Note: the PDK is modified. The flow below ran on ASAP7 with modified .lib files, in which the cells' delays, pin capacitances and power were randomly rescaled. The results are therefore not those of the original ASAP7. The other PDK files (.lef, .gds, wire RC) are unchanged.

--- src/rtl/seq_ctrl.sv ---
// Instruction sequencer: fetch/execute FSM with a memory handshake and an 8-entry jump-target table.
// Optional execution cycle counter port enabled by defining SEQ_CYCLE_CNT_EN.
module seq_ctrl (
  input  logic       clk,
  input  logic       rst_n,
  input  logic       start,
  input  logic [8:0] instr_in,
  input  logic       mem_ack,
  input  logic       lut_we,
  input  logic [2:0] lut_addr,
  input  logic [9:0] lut_data,
  output logic [9:0] pc,
  output logic [8:0] ir,
  output logic       reg_we,
  output logic       mem_req,
  output logic       mem_we,
  output logic       busy,
  output logic       done
`ifdef SEQ_CYCLE_CNT_EN
  ,
  output logic [15:0] cycle_cnt
`endif
);

  typedef enum logic [2:0] {StIdle, StFetch, StExec, StMemWait, StDone} state_e;

  state_e     state_q, state_d;
  logic [9:0] pc_q, pc_d;
  logic [8:0] ir_q, ir_d;
  logic [9:0] lut_q [8];

  logic [2:0] opcode;
  logic       is_alu, is_load, is_store, is_halt;

  assign opcode   = ir_q[8:6];
  assign is_alu   = (opcode == 3'b000) || (opcode == 3'b010) || (opcode == 3'b110) ||
                    (opcode == 3'b001) || (opcode == 3'b111);
  assign is_load  = (opcode == 3'b011);
  assign is_store = (opcode == 3'b100);
  assign is_halt  = (ir_q == 9'h17F);

  // State register
  always_ff @(posedge clk or negedge rst_n) begin
    if (!rst_n) begin
      state_q <= StIdle;
      pc_q    <= '0;
      ir_q    <= '0;
    end else begin
      state_q <= state_d;
      pc_q    <= pc_d;
      ir_q    <= ir_d;
    end
  end

  // Jump reads see the pre-write value when a write hits the same entry.
  always_ff @(posedge clk or negedge rst_n) begin
    if (!rst_n) begin
      for (int i = 0; i < 8; i++) lut_q[i] <= '0;
    end else if (lut_we) begin
      lut_q[lut_addr] <= lut_data;
    end
  end

  // Next-state logic
  always_comb begin
    state_d = state_q;
    pc_d    = pc_q;
    ir_d    = ir_q;
    unique case (state_q)
      StIdle, StDone: begin
        if (start) begin
          pc_d    = '0;
          state_d = StFetch;
        end
      end
      StFetch: begin
        ir_d    = instr_in;
        state_d = StExec;
      end
      StExec: begin
        if (is_alu) begin
          pc_d    = pc_q + 10'd1;
          state_d = StFetch;
        end else if (is_load || is_store) begin
          if (mem_ack) begin
            pc_d    = pc_q + 10'd1;
            state_d = StFetch;
          end else begin
            state_d = StMemWait;
          end
        end else if (is_halt) begin
          state_d = StDone;
        end else begin
          pc_d    = lut_q[{1'b0, ir_q[5:4]}];
          state_d = StFetch;
        end
      end
      StMemWait: begin
        if (mem_ack) begin
          pc_d    = pc_q + 10'd1;
          state_d = StFetch;
        end
      end
      default: state_d = StIdle;
    endcase
  end

  // Outputs decoded from state so reset drops them immediately.
  always_comb begin
    reg_we  = 1'b0;
    mem_req = 1'b0;
    mem_we  = 1'b0;
    busy    = 1'b0;
    done    = 1'b0;
    unique case (state_q)
      StFetch: busy = 1'b1;
      StExec: begin
        busy    = 1'b1;
        reg_we  = is_alu || (is_load && mem_ack);
        mem_req = is_load || is_store;
        mem_we  = is_store;
      end
      StMemWait: begin
        busy    = 1'b1;
        mem_req = 1'b1;
        mem_we  = is_store;
        reg_we  = is_load && mem_ack;
      end
      StDone:  done = 1'b1;
      default: ;
    endcase
  end

  assign pc = pc_q;
  assign ir = ir_q;

`ifdef SEQ_CYCLE_CNT_EN
  logic [15:0] cnt_q;

  always_ff @(posedge clk or negedge rst_n) begin
    if (!rst_n) begin
      cnt_q <= '0;
    end else if (((state_q == StIdle) || (state_q == StDone)) && start) begin
      cnt_q <= '0;
    end else if (busy && (cnt_q != 16'hFFFF)) begin
      cnt_q <= cnt_q + 16'd1;
    end
  end

  assign cycle_cnt = cnt_q;
`endif

endmodule

--- config.mk ---
export PLATFORM = asap7
export DESIGN_NAME = seq_ctrl
export DESIGN_NICKNAME = d
export VERILOG_FILES = /design/src/rtl/seq_ctrl.sv
export SDC_FILE = /design/constraint.sdc
export NUM_CORES = 1
export LEC_CHECK = 0
export BUFFER_PORTS_ARGS = -buffer_cell BUFx2_ASAP7_75t_R
export CAP_MARGIN = 20
export CORE_MARGIN = 1.5
export CORE_UTILIZATION = 43
export CORNER = WC
export CTS_CLUSTER_SIZE = 40
export DETAILED_ROUTE_END_ITERATION = 8
export PLACE_DENSITY = 0.72
export SYNTH_ARGS = -nofsm -noshare
export SYNTH_HDL_FRONTEND = slang
export SYNTH_SLANG_ARGS = --single-unit
export WC_NLDM_LIB_FILES = /design/modified/asap7sc7p5t_AO_RVT_SS_nldm_211120.lib /design/modified/asap7sc7p5t_INVBUF_RVT_SS_nldm_220122.lib /design/modified/asap7sc7p5t_OA_RVT_SS_nldm_211120.lib /design/modified/asap7sc7p5t_SIMPLE_RVT_SS_nldm_211120.lib /design/modified/asap7sc7p5t_SEQ_RVT_SS_nldm_220123.lib
--- constraint.sdc ---
# times in ps, capacitances in fF
create_clock -name clk -period 370 [get_ports clk]
set_input_delay 55.5 -clock clk [delete_from_list [all_inputs] [get_ports clk]]
set_output_delay 55.5 -clock clk [all_outputs]
set_load 2 [all_outputs]
--- asap7_excerpts/config.mk ---
# Excerpt of asap7/config.mk
# A value set with ?= is a default, which the design's own settings replace.
export DONT_USE_CELLS          = *x1p*_ASAP7* *xp*_ASAP7*
export DONT_USE_CELLS          += SDF* ICG*
export IO_PLACER_H             ?= M4
export IO_PLACER_V             ?= M5
export PLACE_DENSITY ?= 0.60
export MIN_ROUTING_LAYER       ?= M2
export MIN_CLK_ROUTING_LAYER   ?= M4
export MAX_ROUTING_LAYER       ?= M7
--- asap7_excerpts/tech.lef ---
# Excerpt of asap7/lef/asap7_tech_1x_201209.lef
LAYER M1
  TYPE ROUTING ;
  DIRECTION VERTICAL ;
  PITCH 0.036 ;
  WIDTH 0.018 ;
END M1
LAYER M2
  TYPE ROUTING ;
  DIRECTION HORIZONTAL ;
  WIDTH 0.018 ;
  PITCH 0.045 0.036 ;
END M2
LAYER M3
  TYPE ROUTING ;
  DIRECTION VERTICAL ;
  PITCH 0.036 ;
  WIDTH 0.018 ;
END M3
LAYER M4
  TYPE ROUTING ;
  DIRECTION HORIZONTAL ;
  PITCH 0.048 ;
  WIDTH 0.024 ;
END M4
LAYER M5
  TYPE ROUTING ;
  DIRECTION VERTICAL ;
  PITCH 0.048 ;
  WIDTH 0.024 ;
END M5
LAYER M6
  TYPE ROUTING ;
  DIRECTION HORIZONTAL ;
  PITCH 0.064 ;
  WIDTH 0.032 ;
END M6
LAYER M7
  TYPE ROUTING ;
  DIRECTION VERTICAL ;
  PITCH 0.064 ;
  WIDTH 0.032 ;
  TYPE ROUTING ;
  DIRECTION VERTICAL ;
END M7
# Excerpt of asap7/lef/asap7sc7p5t_28_R_1x_220121a.lef
SITE asap7sc7p5t
  CLASS CORE ;
  SIZE 0.054 BY 0.270 ;
END asap7sc7p5t
--- asap7_excerpts/setRC.tcl ---
# Excerpt of asap7/setRC.tcl
# Resistance in kohm and capacitance in fF, per um of wire. Final timing uses extracted values instead.
set_layer_rc -layer M2 -resistance 4.62311E-02 -capacitance 1.84542E-01
set_layer_rc -layer M3 -resistance 3.63251E-02 -capacitance 1.53955E-01
set_layer_rc -layer M4 -resistance 2.03083E-02 -capacitance 1.89434E-01
set_layer_rc -layer M5 -resistance 1.93005E-02 -capacitance 1.71593E-01
set_layer_rc -layer M6 -resistance 1.18619E-02 -capacitance 1.76146E-01
set_layer_rc -layer M7 -resistance 1.25311E-02 -capacitance 1.47030E-01
set_wire_rc -signal -resistance 3.23151E-02 -capacitance 1.73323E-01
set_wire_rc -clock -resistance 5.13971E-02 -capacitance 1.44549E-01
--- asap7_excerpts/modified/cells.lib ---
/* Modified .lib (not the original ASAP7 values) */
/* An excerpt, not the whole library; the values are the modified ones that the flow read. Cells:
   for some kinds of gate, the type with the most total area after synthesis (run 1). Some cells of
   the worst setup path after synthesis (run 1) are included. Delay tables are given for some arcs
   of that path, cut to the rows and columns near its slews and loads. Where several tables fit an
   arc's edges, the slowest sets its delay; tables that set no delay on this path are left out. The
   other tables are samples, cut to their first index points. Units and nominal conditions, the same
   in each file, are given once. Everything else is left out. */
/* /design/modified/asap7sc7p5t_AO_RVT_SS_nldm_211120.lib (modified) */
library (asap7sc7p5t_AO_RVT_SS_nldm_211120) {
  delay_model : table_lookup;
  capacitive_load_unit (1,ff);
  leakage_power_unit : "1pW";
  time_unit : "1ps";
  voltage_unit : "1V";
  input_threshold_pct_fall : 50;
  input_threshold_pct_rise : 50;
  nom_voltage : 0.63;
  output_threshold_pct_fall : 50;
  output_threshold_pct_rise : 50;
  slew_lower_threshold_pct_fall : 10;
  slew_lower_threshold_pct_rise : 10;
  slew_upper_threshold_pct_fall : 90;
  slew_upper_threshold_pct_rise : 90;
  lu_table_template (delay_template_7x7_x1) {
    variable_1 : input_net_transition;
    variable_2 : total_output_net_capacitance;
  }
  cell (AO21x1_ASAP7_75t_R) {
    area : 0.08748;
    leakage_power () {
      value : 1436.01;
    }
    pin (Y) {
      direction : output;
      function : "(A1 * A2) + (B)";
      max_capacitance : 46.08;
    }
    pin (A1) {
      direction : input;
      capacitance : 0.473346;
      rise_capacitance : 0.473346;
      fall_capacitance : 0.466495;
    }
    pin (A2) {
      direction : input;
      capacitance : 0.485992;
      rise_capacitance : 0.485773;
      fall_capacitance : 0.485992;
    }
    pin (B) {
      direction : input;
      capacitance : 0.48681;
      rise_capacitance : 0.483314;
      fall_capacitance : 0.48681;
    }
  }
  cell (AO32x1_ASAP7_75t_R) {
    area : 0.11664;
    pin (Y) {
      direction : output;
      function : "(A1 * A2 * A3) + (B1 * B2)";
      max_capacitance : 46.08;
      timing () {
        related_pin : "B1";
        timing_sense : positive_unate;
        timing_type : combinational;
        when : "(A1 * A2 * !A3 * B2)";
        cell_fall (delay_template_7x7_x1) {
          index_1 ("10, 20");
          index_2 ("0.72, 1.44, 2.88");
          values ( \
            "31.8235, 35.6673, 42.0089", \
            "33.7753, 37.6273, 43.9791" \
          );
        }
      }
    }
    pin (A1) {
      direction : input;
      capacitance : 0.42962;
      rise_capacitance : 0.426978;
      fall_capacitance : 0.42962;
    }
    pin (A2) {
      direction : input;
      capacitance : 0.352226;
      rise_capacitance : 0.352226;
      fall_capacitance : 0.349758;
    }
    pin (A3) {
      direction : input;
      capacitance : 0.396662;
      rise_capacitance : 0.396662;
      fall_capacitance : 0.393147;
    }
    pin (B1) {
      direction : input;
      capacitance : 0.382161;
      rise_capacitance : 0.382161;
      fall_capacitance : 0.381944;
    }
    pin (B2) {
      direction : input;
      capacitance : 0.343246;
      rise_capacitance : 0.343246;
      fall_capacitance : 0.339392;
    }
  }
}
/* /design/modified/asap7sc7p5t_INVBUF_RVT_SS_nldm_220122.lib (modified) */
library (asap7sc7p5t_INVBUF_RVT_SS_nldm_211120) {
  lu_table_template (delay_template_7x7_x1) {
    variable_1 : input_net_transition;
    variable_2 : total_output_net_capacitance;
  }
  cell (BUFx2_ASAP7_75t_R) {
    area : 0.0729;
    leakage_power () {
      value : 3338.04;
    }
    pin (Y) {
      direction : output;
      function : "A";
      max_capacitance : 92.16;
    }
    pin (A) {
      direction : input;
      capacitance : 0.46598;
      rise_capacitance : 0.46598;
      fall_capacitance : 0.465865;
    }
  }
  cell (BUFx3_ASAP7_75t_R) {
    area : 0.08748;
    pin (Y) {
      direction : output;
      function : "A";
      max_capacitance : 92.16;
      timing () {
        related_pin : "A";
        timing_sense : positive_unate;
        timing_type : combinational;
        cell_fall (delay_template_7x7_x1) {
          index_1 ("10, 20, 40, 80");
          index_2 ("2.88, 5.76, 11.52");
          values ( \
            "18.7857, 22.339, 28.6343", \
            "21.0901, 24.6522, 30.9526", \
            "25.4541, 29.0296, 35.3274", \
            "32.332, 36.064, 42.5026" \
          );
        }
      }
    }
    pin (A) {
      direction : input;
      capacitance : 0.54069;
      rise_capacitance : 0.540644;
      fall_capacitance : 0.54069;
    }
  }
  cell (INVx1_ASAP7_75t_R) {
    area : 0.04374;
    leakage_power () {
      value : 883.947;
    }
    pin (Y) {
      direction : output;
      function : "!A";
      max_capacitance : 46.08;
      timing () {
        related_pin : "A";
        timing_sense : negative_unate;
        timing_type : combinational;
        cell_rise (delay_template_7x7_x1) {
          index_1 ("5, 10");
          index_2 ("0.72, 1.44, 2.88");
          values ( \
            "10.3335, 15.2082, 24.8338", \
            "12.1737, 17.0821, 26.7187" \
          );
        }
      }
    }
    pin (A) {
      direction : input;
      capacitance : 0.491951;
      rise_capacitance : 0.491951;
      fall_capacitance : 0.491395;
    }
  }
}
/* /design/modified/asap7sc7p5t_OA_RVT_SS_nldm_211120.lib (modified) */
library (asap7sc7p5t_OA_RVT_SS_nldm_211120) {
  lu_table_template (delay_template_7x7_x1) {
    variable_1 : input_net_transition;
    variable_2 : total_output_net_capacitance;
  }
  power_lut_template (power_template_7x7_x1) {
    variable_1 : input_transition_time;
    variable_2 : total_output_net_capacitance;
  }
  cell (OA21x2_ASAP7_75t_R) {
    area : 0.10206;
    leakage_power () {
      value : 2969.86;
    }
    pin (Y) {
      direction : output;
      function : "(A1 * B) + (A2 * B)";
      max_capacitance : 92.16;
      timing () {
        related_pin : "A2";
        timing_sense : positive_unate;
        timing_type : combinational;
        cell_fall (delay_template_7x7_x1) {
          index_1 ("10, 20");
          index_2 ("1.44, 2.88");
          values ( \
            "30.0092, 34.2446", \
            "32.1978, 36.4371" \
          );
        }
      }
      internal_power () {
        related_pin : "B";
        when : "(!A1 * A2)";
        rise_power (power_template_7x7_x1) {
          index_1 ("5, 10, 20");
          index_2 ("1.44, 2.88");
          values ( \
            "0.105994, 0.11065", \
            "0.104511, 0.109003", \
            "0.102006, 0.106074" \
          );
        }
      }
    }
    pin (A1) {
      direction : input;
      capacitance : 0.595086;
      rise_capacitance : 0.589664;
      fall_capacitance : 0.595086;
    }
    pin (A2) {
      direction : input;
      capacitance : 0.629792;
      rise_capacitance : 0.629792;
      fall_capacitance : 0.628888;
    }
    pin (B) {
      direction : input;
      capacitance : 0.616665;
      rise_capacitance : 0.616665;
      fall_capacitance : 0.609635;
    }
  }
}
/* /design/modified/asap7sc7p5t_SIMPLE_RVT_SS_nldm_211120.lib (modified) */
library (asap7sc7p5t_SIMPLE_RVT_SS_nldm_211120) {
  lu_table_template (delay_template_7x7_x1) {
    variable_1 : input_net_transition;
    variable_2 : total_output_net_capacitance;
  }
  power_lut_template (power_template_7x7_x1) {
    variable_1 : input_transition_time;
    variable_2 : total_output_net_capacitance;
  }
  cell (AND3x1_ASAP7_75t_R) {
    area : 0.08748;
    leakage_power () {
      value : 2080.76;
    }
    pin (Y) {
      direction : output;
      function : "(A * B * C)";
      max_capacitance : 46.08;
      timing () {
        related_pin : "A";
        timing_sense : positive_unate;
        timing_type : combinational;
        cell_rise (delay_template_7x7_x1) {
          index_1 ("5, 10, 20");
          index_2 ("0.72, 1.44, 2.88");
          values ( \
            "23.3014, 27.5402, 34.894", \
            "24.1809, 28.3948, 35.7696", \
            "26.1971, 30.4233, 37.7929" \
          );
        }
      }
    }
    pin (A) {
      direction : input;
      capacitance : 0.466368;
      rise_capacitance : 0.464989;
      fall_capacitance : 0.466368;
    }
    pin (B) {
      direction : input;
      capacitance : 0.434463;
      rise_capacitance : 0.434463;
      fall_capacitance : 0.426686;
    }
    pin (C) {
      direction : input;
      capacitance : 0.433792;
      rise_capacitance : 0.433792;
      fall_capacitance : 0.424512;
    }
  }
  cell (NAND2x1_ASAP7_75t_R) {
    area : 0.08748;
    leakage_power () {
      value : 1285.07;
    }
    pin (Y) {
      direction : output;
      function : "(!A) + (!B)";
      max_capacitance : 46.08;
      timing () {
        related_pin : "A";
        timing_sense : negative_unate;
        timing_type : combinational;
        cell_rise (delay_template_7x7_x1) {
          index_1 ("5, 10, 20");
          index_2 ("0.72, 1.44, 2.88");
          values ( \
            "10.8693, 14.3158, 21.0635", \
            "12.0632, 15.5393, 22.315", \
            "14.632, 18.087, 24.863" \
          );
        }
      }
      internal_power () {
        related_pin : "B";
        rise_power (power_template_7x7_x1) {
          index_1 ("5, 10");
          index_2 ("0.72, 1.44, 2.88");
          values ( \
            "0.136254, 0.140516, 0.143616", \
            "0.130658, 0.135994, 0.13969" \
          );
        }
      }
    }
    pin (A) {
      direction : input;
      capacitance : 0.887903;
      rise_capacitance : 0.887903;
      fall_capacitance : 0.856723;
    }
    pin (B) {
      direction : input;
      capacitance : 0.887466;
      rise_capacitance : 0.887378;
      fall_capacitance : 0.887466;
    }
  }
  cell (NOR2x1_ASAP7_75t_R) {
    area : 0.08748;
    leakage_power () {
      value : 1731.24;
    }
    pin (Y) {
      direction : output;
      function : "(!A * !B)";
      max_capacitance : 46.08;
      timing () {
        related_pin : "A";
        timing_sense : negative_unate;
        timing_type : combinational;
        cell_rise (delay_template_7x7_x1) {
          index_1 ("5, 10");
          index_2 ("0.72, 1.44, 2.88");
          values ( \
            "13.6658, 18.2229, 27.2376", \
            "15.2653, 19.8562, 28.9079" \
          );
        }
      }
    }
    pin (A) {
      direction : input;
      capacitance : 0.977813;
      rise_capacitance : 0.949616;
      fall_capacitance : 0.977813;
    }
    pin (B) {
      direction : input;
      capacitance : 0.99388;
      rise_capacitance : 0.99388;
      fall_capacitance : 0.992088;
    }
  }
  cell (OR3x1_ASAP7_75t_R) {
    area : 0.08748;
    leakage_power () {
      value : 2127.08;
    }
    pin (Y) {
      direction : output;
      function : "(A) + (B) + (C)";
      max_capacitance : 46.08;
    }
    pin (A) {
      direction : input;
      capacitance : 0.598605;
      rise_capacitance : 0.598605;
      fall_capacitance : 0.597799;
    }
    pin (B) {
      direction : input;
      capacitance : 0.556884;
      rise_capacitance : 0.549697;
      fall_capacitance : 0.556884;
    }
    pin (C) {
      direction : input;
      capacitance : 0.557452;
      rise_capacitance : 0.547714;
      fall_capacitance : 0.557452;
    }
  }
  cell (OR5x1_ASAP7_75t_R) {
    area : 0.11664;
    pin (Y) {
      direction : output;
      function : "(A) + (B) + (C) + (D) + (E)";
      max_capacitance : 46.08;
      timing () {
        related_pin : "E";
        timing_sense : positive_unate;
        timing_type : combinational;
        cell_fall (delay_template_7x7_x1) {
          index_1 ("10, 20, 40");
          index_2 ("2.88, 5.76");
          values ( \
            "90.0949, 108.141", \
            "91.9709, 110.042", \
            "95.0801, 113.129" \
          );
        }
      }
    }
    pin (A) {
      direction : input;
      capacitance : 0.526533;
      rise_capacitance : 0.526533;
      fall_capacitance : 0.524264;
    }
    pin (B) {
      direction : input;
      capacitance : 0.473866;
      rise_capacitance : 0.467068;
      fall_capacitance : 0.473866;
    }
    pin (C) {
      direction : input;
      capacitance : 0.472181;
      rise_capacitance : 0.463333;
      fall_capacitance : 0.472181;
    }
    pin (D) {
      direction : input;
      capacitance : 0.473577;
      rise_capacitance : 0.463154;
      fall_capacitance : 0.473577;
    }
    pin (E) {
      direction : input;
      capacitance : 0.51412;
      rise_capacitance : 0.50262;
      fall_capacitance : 0.51412;
    }
  }
  cell (TIEHIx1_ASAP7_75t_R) {
    area : 0.04374;
    leakage_power () {
      value : 1.53479;
    }
    pin (H) {
      direction : output;
      function : "1";
    }
  }
  cell (XNOR2x2_ASAP7_75t_R) {
    area : 0.16038;
    leakage_power () {
      value : 2919.16;
    }
    pin (Y) {
      direction : output;
      function : "(A * B) + (!A * !B)";
      max_capacitance : 92.16;
      timing () {
        related_pin : "A";
        timing_sense : positive_unate;
        timing_type : combinational;
        when : "B";
        cell_rise (delay_template_7x7_x1) {
          index_1 ("5, 10");
          index_2 ("1.44, 2.88, 5.76");
          values ( \
            "32.2259, 38.1732, 48.4491", \
            "33.5633, 39.5127, 49.7896" \
          );
        }
      }
    }
    pin (A) {
      direction : input;
      capacitance : 1.08263;
      rise_capacitance : 1.08165;
      fall_capacitance : 1.08263;
    }
    pin (B) {
      direction : input;
      capacitance : 1.03055;
      rise_capacitance : 1.03055;
      fall_capacitance : 0.928378;
    }
  }
}
/* /design/modified/asap7sc7p5t_SEQ_RVT_SS_nldm_220123.lib (modified) */
library (asap7sc7p5t_SEQ_RVT_SS_nldm_220123) {
  lu_table_template (delay_template_7x7) {
    variable_1 : input_net_transition;
    variable_2 : total_output_net_capacitance;
  }
  power_lut_template (passive_power_template_7x1) {
    variable_1 : input_transition_time;
  }
  cell (DFFASRHQNx1_ASAP7_75t_R) {
    area : 0.37908;
    leakage_power () {
      value : 3603.95;
    }
    pin (QN) {
      direction : output;
      function : "IQN";
      max_capacitance : 46.08;
      timing () {
        related_pin : "CLK";
        timing_sense : non_unate;
        timing_type : rising_edge;
        cell_fall (delay_template_7x7) {
          index_1 ("5, 10");
          index_2 ("0.72, 1.44");
          values ( \
            "69.097, 77.1406", \
            "70.6726, 78.7344" \
          );
        }
      }
    }
    pin (CLK) {
      direction : input;
      capacitance : 0.394924;
      rise_capacitance : 0.394924;
      fall_capacitance : 0.39439;
      internal_power () {
        when : "(!D * !RESETN * !SETN * !QN)";
        rise_power (passive_power_template_7x1) {
          index_1 ("5, 10, 20");
          values ( \
            "0.123115, 0.122204, 0.120759" \
          );
        }
      }
    }
    pin (D) {
      direction : input;
      capacitance : 0.480308;
      rise_capacitance : 0.480308;
      fall_capacitance : 0.474741;
    }
    pin (RESETN) {
      direction : input;
      capacitance : 0.640663;
      rise_capacitance : 0.640663;
      fall_capacitance : 0.63797;
    }
    pin (SETN) {
      direction : input;
      capacitance : 0.934033;
      rise_capacitance : 0.934033;
      fall_capacitance : 0.933569;
    }
    ff (IQN,IQNN) {
      clear : "!SETN";
      clocked_on : "CLK";
      next_state : "!D";
      preset : "!RESETN";
    }
  }
}
# results with the modified .lib
# After elaboration in Yosys (flattened, before gate mapping)
# Cells that the tools add are included.
# op_classes
add_sub_neg	1
magnitude_cmp	3
eq_ne	14
n_mux	24
bitwise	2
n_reduce_logical	16
# ops
operator	count
80-bit bitwise mux	1
10-bit 2-to-1 mux	8
10-bit binary-select mux with 3-bit select	1
10-bit demux with 3-bit select	1
10-bit one-hot mux with 3 select lines	1
3-bit 2-to-1 mux	5
3-bit by 2-bit == test with 1-bit output (second input constant)	4
3-bit == test (second input constant)	4
3-bit one-hot mux with 4 select lines	1
10-bit by 1-bit adder with 10-bit output (second input constant)	1
9-bit == test (second input constant)	1
4-bit >= comparator (second input constant)	2
3-bit by 1-bit == test with 1-bit output (second input constant)	2
3-bit zero test	2
1-bit logical OR	6
4-bit by 1-bit < comparator with 1-bit output (second input constant)	1
2-bit != test (second input constant)	2
4-bit != test (second input constant)	1
2-bit NOT with 4-bit output	1
3-bit NOT with 4-bit output	1
1-bit one-hot mux with 2 select lines	2
2-bit OR reduction	2
1-bit 2-to-1 mux	3
3-bit AND reduction	1
5 further kinds	6
# word_totals
reg_bits	102
in_bits	27
output_inout_bits	24

# Depth between registers and ports, before layout
# Gate-level depths: netlist (run 1).
# logic_depth
ltp_word	8
depth_mapped	10

# Worst setup path before layout (run 1)
# No wires, ideal clock.
# synth_timing
path_type	register -> register
start	register pc_q[0], in the netlist pc[0]
end	register pc_q[9], in the netlist pc[9]
arrival_ps	415.0
required_ps	360.4
slack_ps	-54.6
stages_incl_launch_ff	9
n_path_buf	2
period_less_slack_ps	424.6
cell_sequence	DFFASRHQNx1 > BUFx4f > OR5x1 > OR4x1 > BUFx3 > OR4x1 > OA21x2 > AO32x1 > OA21x2
# synth_between
elab_chain_len	5
# synth_lines
element	line	text
start, declared	28	logic [9:0] pc_q, pc_d;
start signal, assigned	50	pc_q <= pc_d;
10-bit by 1-bit adder with 10-bit output *	82, 86, 100	
10-bit 2-to-1 mux	85, 99	
10-bit 2-to-1 mux	84	end else if (is_load || is_store) begin
10-bit 2-to-1 mux	81	if (is_alu) begin
10-bit one-hot mux with 3 select lines *	69	unique case (state_q)
# Mark *: on every way between the ends. The rest lies on a longest branch, timed or not.
# A chain may end at the register's enable or synchronous reset.

# Final worst setup path (run 1)
# layout_timing
start	register pc_q[4], in the netlist pc[4]
end	register pc_q[9], in the netlist pc[9]
# Same word-level chain as after synthesis.

# The excerpt's cells in the synthesized netlist (run 1)
# synth_cells_by_type
lib_cell	count	area_um2
DFFASRHQNx1	62	23.503
OA21x2	51	5.205
NAND2x1	48	4.199
AO21x1	47	4.112
BUFx2	30	2.187
INVx1	50	2.187
NOR2x1	15	1.312
OR3x1	14	1.225
AO32x1	7	0.816
AND3x1	8	0.700
XNOR2x2	4	0.642
OR5x1	2	0.233
BUFx3	2	0.175
TIEHIx1	1	0.044
types not in the excerpt (13)	65	7.523
all cells	406	54.063

# Worst setup path after synthesis (run 1), arc by arc
# No wires, ideal clock.
# synth_launch
path_type	register -> register
launch_clk_at_ps	0.0
# synth_path_arcs
lib_cell	arc	edge_in_out	in_slew_ps	fanout	output_load_fF	arc_delay_ps	out_arrival_ps
DFFASRHQNx1	CLK -> QN	rise -> fall	0.0	1	0.87	69.2	69.2
BUFx4f	A -> Y	fall -> fall	31.9	7	4.11	23.7	92.9
OR5x1	E -> Y	fall -> fall	11.3	6	3.53	94.4	187.3
OR4x1	D -> Y	fall -> fall	55.2	1	0.54	63.4	250.7
BUFx3	A -> Y	fall -> fall	21.1	8	5.74	24.9	275.5
OR4x1	D -> Y	fall -> fall	16.6	1	0.61	58.1	333.7
OA21x2	B -> Y	fall -> fall	21.5	1	0.38	22.1	355.8
AO32x1	B1 -> Y	fall -> fall	10.4	1	0.63	31.4	387.2
OA21x2	A2 -> Y	fall -> fall	13.0	1	0.47	27.8	415.0
# synth_capture
arrival_ps	415.0
required_ps	360.4
slack_ps	-54.6

# results with the modified .lib
==> reports/metrics.yaml, run 1 <==
floorplanning:
  floorplan.initialDensity_pct: 43.7
  coreArea_um2: 124
  area_of_the_die_um2: 202
  die_h_um: 14.2
  dieWidth_um: 14.2
  top_level_ports: 51
  placement_rows: 41
placed_design:
  hpwlAfterDp_um: 862
  finalWeightedCongestion: 0.522
  io_buffers: 50
finish:
  final_util_pct: 54.1
  drive_above_1_share_pct: 38.9
  layout_common_cells: "DFFASRHQNx1_ASAP7_75t_R, TIEHIx1_ASAP7_75t_R, OA21x2_ASAP7_75t_R"
  nNetsFinal: 572
  insertedDiodeCount: 0
  area_growth_syn_to_layout_pct: 23.8
pwr:
  static-leakage-power_nw: 836
  powerDensity_nw_per_um2: 10400
  vdd_drop_max_mv: 6.60
outcome:
  run_status: "finished with violations"
  failing_checks: "setup timing"
synthesis:
  postSynthCellCount: 406
  post_synth_main_area_contributors: "DFFASRHQNx1_ASAP7_75t_R, OA21x2_ASAP7_75t_R, NAND2x1_ASAP7_75t_R"
  ys_types: 27
  ys_async_sr_fraction_pct: 100
  synth_top_cell_area_share_pct: 43.5
  portion_of_the_post_synthesis_area_used_by_sequential_elements_pct: 43.5
  synth_warnings: 1
  syn_area_per_cell_um2: 0.133
  postSynthRegisterBits: 62
  post-synth-top-area-cell: "DFFASRHQNx1_ASAP7_75t_R"
  dominantRegCellSynth: "DFFASRHQNx1_ASAP7_75t_R"
  post_synth_instance_area_um2: 54.1
critical_path:
  required_time_at_the_worst_slack_endpoint_ps: 418
  critical-path-slowest-cell: "OR5x1_ASAP7_75t_R"
  cp-start-kind: "flip-flop"
  arrival_worst_endpoint_ps: 454
  critical_path.cell_chain: "OR5x1 > OR4x1 > OR4x1 > OA21x2 > AO32x1 > OA21x2"
  critical_path.n_buffers_inverters: 0
  timing.critical_path.max_delay_family: "simple AND/OR/NAND/NOR gates"
  slowest_delay_ps: 96
  critPathKind: "flip-flop to flip-flop"
  critPathMaxFanout: 4
  cp-end-kind: "flip-flop"
timing:
  setup_violations_final: 4
  max_clock_freq_mhz: 2460
  worst_slew_margin_rel_pct: 34.4
  period_needed_ps: 407
  report.final.slew_viol_count: 0
  unrepaired_setup_endpoints_after_global_routing: "true"
  worstMarginPinSlew_ps: 210
  setup_total_negative_slack_ps: -114
  timing.final.crit_share_pct: 110
  layout_setup_ws_ps: -36.5
  hold_violations: 0
  final_skew_ps: 3.29
min_path:
  min_path_type: "input pin to flip-flop"
routing:
  wl_per_cell_um: 1.89
  drc: 0
  vias_per_cell: 6.80
  drt-total-wl_mm: 1.19
  firstDrtPassIters: 3
  postRouteAntennaNets: 0
  drt-m2-wl_um: 452
  m3WireLength_um: 564
  dr_total_vias: 4298
  dr_wl_m4_um: 135
  drt-initial-drc-count: 126
grt:
  overflow: 0
  grt_pass1_wl_mm: 1.86
  grt_max_degree: 63
  track_usage_pct: 7.22
  first_global_vias: 3801
clock_tree:
  clk_root_buffer_cell: "BUFx4_ASAP7_75t_R"
  clock_tree_buf_depth: 2
  cts-buffers-inserted: 9
  numClockSinks: 62
  htree_levels: 3
  tritoncts_clock_tree: "done"
  hold_buffers: 0
  clock_pin_slew_of_the_registers_on_the_worst_case_setup_and_hold_paths_ps: 20
  insertion_delay_ps: 54
run:
  maxCapViolations: 0
==> final cells by class <==
type / count / area [um2]
clock buffer: 11 / 1.44
sequential: 62 / 23.5
fill: 675 / 56.8
clock inverter: 5 / 0.423
timing repair buffer: 100 / 8.34
tie: 62 / 2.71
inverter: 50 / 2.19
multi-input combinational: 260 / 25.9
tap: 82 / 2.39
==> repair_timing <==
item                                   in CTS  in global routing
pin swaps                                   4                 11
gates resized for setup                     1                  7
endpoints found under the hold margin       0                  0
setup buffers                               4                 10
setup endpoints to repair                   6                  7
==> routing by layer <==
layer | track usage [%] | part of all wire, % | up-vias
M1 | - | - | 1610
M2 | 17.2 | 38 | 2344
M3 | 13.7 | 47 | 305
M4 | 2.19 | 11 | 39
M5 | 2.48 | 3.4 | 0
M6 | 0 | 0 | 0
M7 | 0 | 0 | -
==> cells by family (layout without fill, tap and decap cells) <==
kind of cell | Yosys count | in the layout | share of synthesized area (%)
other | 1 | 62 | 0.0809
AOI/OAI and AO/OA | 147 | 147 | 28.4
buffers and inverters | 83 | 166 | 8.63
DFF | 62 | 62 | 43.5
and+or+nand+nor | 108 | 108 | 17.9
xor gates and xnor gates | 5 | 5 | 1.51
==> worst paths after layout <==
check / from / endpoint / slack [ps] / depth (start not counted)
hold / removal: instr_in[6] / ir[6] / 17 / 2
max in group asynchronous: rst_n / lut_q[47] / 278 / 2
hold reg to reg: lut_q[51] / lut_q[51] / 82 / 2
setup reg to reg: pc[4] / pc[9] / -37 / 6
min in group asynchronous: rst_n / pc[3] / 31 / 2
setup / recovery: pc[4] / pc[9] / -37 / 6
==> sequential cells by signal, indices dropped and copies added, names as in the netlist <==
signal and cells:
lut_q 40, pc 10, ir 9, state_q 3
==> worst reg2reg max path, delay by kind of cell, from the launching register on <==
| kind | cells | stage delay [ps] |
|---|---|---|
| compound gates | 3 | 84 |
| flops | 1 | 82 |
| simple gates | 3 | 236 |
==> cell usage after synthesis (all sizes together) (7+ instances only) <==
cell / number
OR3: 14
OR4: 10
NAND2: 48
DFFASRHQN: 62
BUF: 33
OA21: 51
NOR2: 15
INV: 50
AO32: 7
AO21: 47
OA211: 28
AND3: 8
==> per-stage QoR <==
stage / std cells / worst slack (ps) / area (um2) / hold WS [ps] / power, mW
5_1_grt: 632 / -40.5 / 66.9 / 13.1 / 0.729
6_report: 632 / -36.5 / 66.9 / 17.3 / 0.695
3_5_place_dp: 603 / -36.6 / 63.6 / 76.2 / 0.571
2_1_floorplan: 467 / -49.2 / 56.7 / 31.2 / 0.466
4_1_cts: 623 / -37.0 / 65.9 / 15.9 / 0.682
3_3_place_gp: 603 / -26.8 / 63.6 / 76.0 / 0.567
==> report_power, final <==
| part | switching, mW | internal [mW] |
|---|---|---|
| Sequential | 0.0303 | 0.123 |
| Clock | 0.0578 | 0.0485 |
| Combinational | 0.234 | 0.201 |
| Total | 0.322 | 0.373 |
Note: power is estimated with default switching activity, not from simulation.
==> inputs of run 2 (changes only) <==
==> config.mk (replaced) <==
export PLATFORM = asap7
export DESIGN_NAME = seq_ctrl
export DESIGN_NICKNAME = d
export VERILOG_FILES = /design/src/rtl/seq_ctrl.sv
export SDC_FILE = /design/constraint.sdc
export NUM_CORES = 1
export LEC_CHECK = 0
export BUFFER_PORTS_ARGS = -buffer_cell BUFx4_ASAP7_75t_R
export CAP_MARGIN = 20
export CORE_MARGIN = 1.5
export CORE_UTILIZATION = 45
export CORNER = WC
export CTS_CLUSTER_SIZE = 40
export DETAILED_ROUTE_END_ITERATION = 8
export PLACE_DENSITY = 0.74
export SYNTH_ARGS = -nofsm -noshare
export SYNTH_HDL_FRONTEND = slang
export SYNTH_SLANG_ARGS = --single-unit
export TNS_END_PERCENT = 10
export WC_NLDM_LIB_FILES = /design/modified/asap7sc7p5t_AO_RVT_SS_nldm_211120.lib /design/modified/asap7sc7p5t_INVBUF_RVT_SS_nldm_220122.lib /design/modified/asap7sc7p5t_OA_RVT_SS_nldm_211120.lib /design/modified/asap7sc7p5t_SIMPLE_RVT_SS_nldm_211120.lib /design/modified/asap7sc7p5t_SEQ_RVT_SS_nldm_220123.lib
# results with the modified .lib
==> run 2 against run 1 <==
  * Largest power group unchanged
  * Non-clock buffer count decreased by 9
  * Sequential share of layout area is 0.27 points lower
  * Cell area is 0.76% higher
  * Total power up 0.93%
  * The flow still finishes with violations (setup timing)
  * Utilization up 3.2 points
  * Clock-buffer cell count up 3
  * Clock power rose by 5%
  * Die area decreased by 3.5%
  * Critical endpoint unchanged
==> reports/metrics.yaml, run 2 (same netlist as run 1, synthesis figures left out) <==
placed_design:
  dpl.cell_count: 600
  dp_worst_setup_slack_ps: -24.8
  io_buffers: 50
  finalWeightedCongestion: 0.532
  hpwlAfterDp_um: 872
pwr:
  combPwrFrac_pct: 62.1
  powerDensity_nw_per_um2: 10400
  vdd_drop_max_mv: 5.58
  cellInternalPower_mw: 0.388
  static-leakage-power_nw: 885
  total_switching_power_mw: 0.313
  pwr-share-seq_pct: 22.2
  pwr-share-clk_pct: 15.8
  power_mw: 0.702
  swShare_pct: 44.6
timing:
  final_skew_ps: 2.76
  hold_violations: 0
  max_clock_freq_mhz: 2520
  worstMarginPinSlew_ps: 148
  layout_setup_ws_ps: -26.2
  report.final.slew_viol_count: 0
  setup_violations_final: 7
  worst_slew_margin_rel_pct: 53.9
  period_needed_ps: 396
  unrepaired_setup_endpoints_after_global_routing: "true"
  timing.final.crit_share_pct: 107
routing:
  m3WireLength_um: 573
  vias_per_cell: 6.81
  dr_total_vias: 4223
  wl_per_cell_um: 1.90
  drt-initial-drc-count: 94
  dr_wl_m4_um: 131
  drc: 0
  drt-total-wl_mm: 1.18
  postRouteAntennaNets: 0
  firstDrtPassIters: 3
  drt-m2-wl_um: 434
run:
  maxCapViolations: 0
grt:
  grt_pass1_wl_mm: 1.90
  first_global_vias: 3950
  grt_max_degree: 63
  track_usage_pct: 7.45
  overflow: 0
clock_tree:
  htree_levels: 3
  insertion_delay_ps: 53
  hold_buffers: 0
  numClockSinks: 62
  clock_pin_slew_of_the_registers_on_the_worst_case_setup_and_hold_paths_ps: 19
  clock_tree_buf_depth: 2
  tritoncts_clock_tree: "done"
  clk_root_buffer_cell: "BUFx4_ASAP7_75t_R"
  cts-buffers-inserted: 9
critical_path:
  cp-end-kind: "flip-flop"
  critPathMaxFanout: 4
  critPathKind: "flip-flop to flip-flop"
  critical_path_cell_count: 6
  arrival_worst_endpoint_ps: 444
  required_time_at_the_worst_slack_endpoint_ps: 417
  rr_worst_depth: 6
  critical_path.cell_chain: "OR5x1 > OR4x1 > OR4x1 > OA21x2 > AO32x1 > OA21x2"
  critical_path.n_buffers_inverters: 0
  slowest_delay_ps: 90
  cp-start-kind: "flip-flop"
  critical-path-slowest-cell: "OR5x1_ASAP7_75t_R"
  timing.critical_path.max_delay_family: "simple AND/OR/NAND/NOR gates"
floorplanning:
  area_of_the_die_um2: 195
  die_h_um: 14.0
  floorplan.initialDensity_pct: 45.9
  coreArea_um2: 118
  placement_rows: 40
  dieWidth_um: 14.0
  top_level_ports: 51
finish:
  insertedDiodeCount: 0
  registers.top_by_ff_count: "lut_q"
  layout.cells.non_filler: 620
  layout_common_cells: "DFFASRHQNx1_ASAP7_75t_R, TIEHIx1_ASAP7_75t_R, BUFx4_ASAP7_75t_R"
  drive_above_1_share_pct: 37.8
  nNetsFinal: 563
  largest_reg_flops: 40
  area_growth_syn_to_layout_pct: 24.7
outcome:
  run_status: "finished with violations"
  failing_checks: "setup timing"
min_path:
  min_path_type: "input pin to asynchronous set/reset pin"
run 2: changes by cell type in the layout (fill, tap and decap cells not counted), sizes merged:
| cell | previous run | this run |
|---|---|---|
| BUF | 111 | 105 |
| INV | 55 | 51 |
run 2: worst register-to-register path, stage delays in order (launching register included):
cell	delay [ps]
DFFASRHQNx1_ASAP7_75t_R	78
OR5x1_ASAP7_75t_R	90
OR4x1_ASAP7_75t_R	78
OR4x1_ASAP7_75t_R	61
OA21x2_ASAP7_75t_R	23
AO32x1_ASAP7_75t_R	32
OA21x2_ASAP7_75t_R	28
run 2: repair_timing:
item	4_1_cts	5_1_grt
setup buffers	4	1
gates resized for setup	5	1
endpoints found under the setup margin	6	8
pin swaps	10	2
run 2: final timing paths:
| path | start | end | slack, ps |
|---|---|---|---|
| setup / recovery | pc[2] | pc[9] | -26 |
| hold / removal | rst_n | pc[2] | 21 |
| setup reg to reg | pc[2] | pc[9] | -26 |
| hold reg to reg | lut_q[51] | lut_q[51] | 82 |
| max in group asynchronous | rst_n | lut_q[45] | 308 |
| min in group clk | instr_in[1] | ir[1] | 26 |
run 2: cell type report:
cell class | instances | area (um2)
clock buffer | 14 | 1.84
sequential | 62 | 23.5
multi-input combinational | 260 | 25.9
timing repair buffer | 91 | 8.91
clock inverter | 1 | 0.0729
tap | 80 | 2.33
fill | 650 | 50.4
inverter | 50 | 2.20
tie | 62 | 2.71
run 2: per-stage QoR:
| stage | TNS (ps) | cell area, um2 | util, % | hold slack, ps |
|---|---|---|---|---|
| finish | -90.4 | 67.4 | 57.2 | 21.3 |
| floorplan | -155 | 56.7 | - | 31.2 |
| CTS | -88.7 | 67.3 | 57.2 | 24.4 |
| detailed placement | -78.2 | 64.9 | 55.1 | 81.9 |
| global route | -152 | 67.4 | 57.2 | 23.6 |
| global placement | -58.5 | 64.9 | 55.1 | 82.3 |
run 2: metal layers:
| layer | track usage [%] | vias to the layer above | share of wire [%] |
|---|---|---|---|
| M7 | 0 | - | 0 |
| M6 | 0 | 0 | 0 |
| M5 | 2.39 | 2 | 3.6 |
| M4 | 2.25 | 42 | 11 |
| M3 | 14.5 | 277 | 49 |
| M2 | 17.3 | 2311 | 37 |
| M1 | - | 1591 | - |
run 2: power groups by stage:
stage | combinational [mW] | clock, mW | sequential, mW
final | 0.436 | 0.111 | 0.156
after floorplan | 0.310 | 0 | 0.156
after global placement | 0.419 | 0 | 0.158
after CTS | 0.434 | 0.111 | 0.156
after global routing | 0.460 | 0.116 | 0.159
after detailed placement | 0.423 | 0 | 0.159
==> inputs of run 3 (changes only) <==
--- a/config.mk
+++ b/config.mk
@@ -5,14 +5,14 @@
 export SDC_FILE = /design/constraint.sdc
 export NUM_CORES = 1
 export LEC_CHECK = 0
-export BUFFER_PORTS_ARGS = -buffer_cell BUFx4_ASAP7_75t_R
 export CAP_MARGIN = 20
 export CORE_MARGIN = 1.5
 export CORE_UTILIZATION = 45
 export CORNER = WC
 export CTS_CLUSTER_SIZE = 40
 export DETAILED_ROUTE_END_ITERATION = 8
-export PLACE_DENSITY = 0.74
+export DONT_BUFFER_PORTS = 1
+export PLACE_DENSITY = 0.7
 export SYNTH_ARGS = -nofsm -noshare
 export SYNTH_HDL_FRONTEND = slang
 export SYNTH_SLANG_ARGS = --single-unit
# results with the modified .lib
==> run 3 against run 2 <==
  * Maximum frequency down 0.46%
  * Critical path type unchanged
  * The flow still finishes with violations (setup timing)
  * Cell count shrank 7.1%
  * Critical endpoint is now pc[8]
  * First-iteration DRC count increased by 15%
  * Worst hold slack lost 18 ps
  * Largest cell class unchanged
  * Critical path depth rose by 1
  * Flip-flop and latch count unchanged
  * Total power fell by 5.2%
==> reports/metrics.yaml, run 3 (same netlist as run 1, synthesis figures left out) <==
outcome:
  run_status: "finished with violations"
  failing_checks: "setup timing"
timing:
  layout_setup_ws_ps: -28.0
  worstMarginPinSlew_ps: 262
  max_clock_freq_mhz: 2510
  worst_slew_margin_rel_pct: 18.1
  final_skew_ps: 3.70
  period_needed_ps: 398
  timing.final.crit_share_pct: 108
  setup_violations_final: 6
  report.final.slew_viol_count: 0
  hold_violations: 0
  unrepaired_setup_endpoints_after_global_routing: "true"
placed_design:
  hpwlAfterDp_um: 850
  dp_worst_setup_slack_ps: -29.8
  finalWeightedCongestion: 0.540
  standard_cell_area_after_detailed_placement_um2: 59.9
  io_buffers: 0
finish:
  design_area_um2: 62.8
  insertedDiodeCount: 0
  largest_reg_flops: 40
  area_growth_syn_to_layout_pct: 16.1
  nNetsFinal: 518
  layout_common_cells: "DFFASRHQNx1_ASAP7_75t_R, TIEHIx1_ASAP7_75t_R, OA21x2_ASAP7_75t_R"
  registers.top_by_ff_count: "lut_q"
  drive_above_1_share_pct: 32.1
pwr:
  cellInternalPower_mw: 0.361
  total_switching_power_mw: 0.304
  pwr-share-seq_pct: 23.5
  pwr-share-clk_pct: 17.4
  power_mw: 0.665
  vdd_drop_max_mv: 5.81
  powerDensity_nw_per_um2: 10600
  combPwrFrac_pct: 59.0
  swShare_pct: 45.7
  static-leakage-power_nw: 708
floorplanning:
  floorplan.initialDensity_pct: 45.9
  coreArea_um2: 118
  dieWidth_um: 14.0
  top_level_ports: 51
  placement_rows: 40
  die_h_um: 14.0
  area_of_the_die_um2: 195
grt:
  track_usage_pct: 7.39
  grt_max_degree: 63
  first_global_vias: 3659
  grt_pass1_wl_mm: 1.86
  overflow: 0
min_path:
  min_path_type: "input pin to flip-flop"
clock_tree:
  insertion_delay_ps: 53
  cts-buffers-inserted: 9
  tritoncts_clock_tree: "done"
  numClockSinks: 62
  clock_pin_slew_of_the_registers_on_the_worst_case_setup_and_hold_paths_ps: 20
  htree_levels: 3
  clock_tree_buf_depth: 2
  clk_root_buffer_cell: "BUFx4_ASAP7_75t_R"
critical_path:
  critPathKind: "flip-flop to flip-flop"
  cp-end-kind: "flip-flop"
  required_time_at_the_worst_slack_endpoint_ps: 415
  arrival_worst_endpoint_ps: 443
  critPathMaxFanout: 4
  cp-start-kind: "flip-flop"
routing:
  postRouteAntennaNets: 0
  vias_per_cell: 7.00
  wl_per_cell_um: 2.04
  drt-total-wl_mm: 1.18
  drc: 0
  dr_total_vias: 4031
  drt-initial-drc-count: 108
  firstDrtPassIters: 3
run:
  maxCapViolations: 0
-- run 3: through the flow --
step	hold WS (ps)	TNS, ps	std cells	util (%)
finish	3.62	-103	576	53.3
global placement	34.0	-53.7	550	50.9
CTS	0.956	-93.1	569	52.9
global route	0.0540	-154	576	53.3
detailed placement	33.8	-93.1	550	50.9
floorplan	31.2	-155	467	-
-- run 3: final timing paths --
check                            start          to  cells after the start  slack, ps
setup / recovery                 pc[1]       pc[8]                      7        -28
hold / removal             instr_in[5]       ir[5]                      1          4
hold reg to reg              lut_q[58]   lut_q[58]                      2         83
max in group asynchronous        rst_n   lut_q[66]                      1        262
min in group asynchronous        rst_n  state_q[1]                      1         46
setup reg to reg                 pc[1]       pc[8]                      7        -28
-- run 3: cell type report --
cell class / instances / area (um2)
well taps: 80 / 2.33
clock buffers: 15 / 2.03
fillers: 615 / 55.0
multi-input cells: 260 / 25.9
tie cells: 62 / 2.71
flip-flops and latches: 62 / 23.5
clock inverters: 1 / 0.0729
repair buffers: 46 / 4.08
inverters: 50 / 2.19
-- run 3: repair_timing --
action | 4_1_cts | 5_1_grt
setup buffers | 2 | 0
endpoints found under the hold margin | 62 | 7
resized for setup | 1 | 0
hold buffers | 1 | 7
gates cloned | 0 | 0
endpoints found under the setup margin | 7 | 7
pin swaps | 10 | 2
-- run 3: metal layers --
| metal | global-route usage, % | wire, um |
|---|---|---|
| M2 | 16.3 | 412 |
| M3 | 14.6 | 581 |
| M4 | 2.55 | 129 |
| M5 | 2.78 | 54 |
| M6 | 0 | 0 |
| M7 | 0 | 0 |
-- run 3: worst max-delay path: stages, from the launching register on --
cell,delay [ps]
DFFASRHQNx1_ASAP7_75t_R,78
OR5x1_ASAP7_75t_R,91
OR4x1_ASAP7_75t_R,78
BUFx3_ASAP7_75t_R,27
OR3x1_ASAP7_75t_R,43
AO21x1_ASAP7_75t_R,23
AND4x1_ASAP7_75t_R,17
AO221x1_ASAP7_75t_R,32
-- run 3: power groups by stage --
stage	Sequential, mW	Combinational [mW]	Clock, mW
floorplan	0.156	0.310	0
CTS	0.156	0.392	0.117
global placement	0.156	0.382	0
global route	0.159	0.416	0.122
detailed placement	0.158	0.386	0
finish	0.156	0.393	0.116
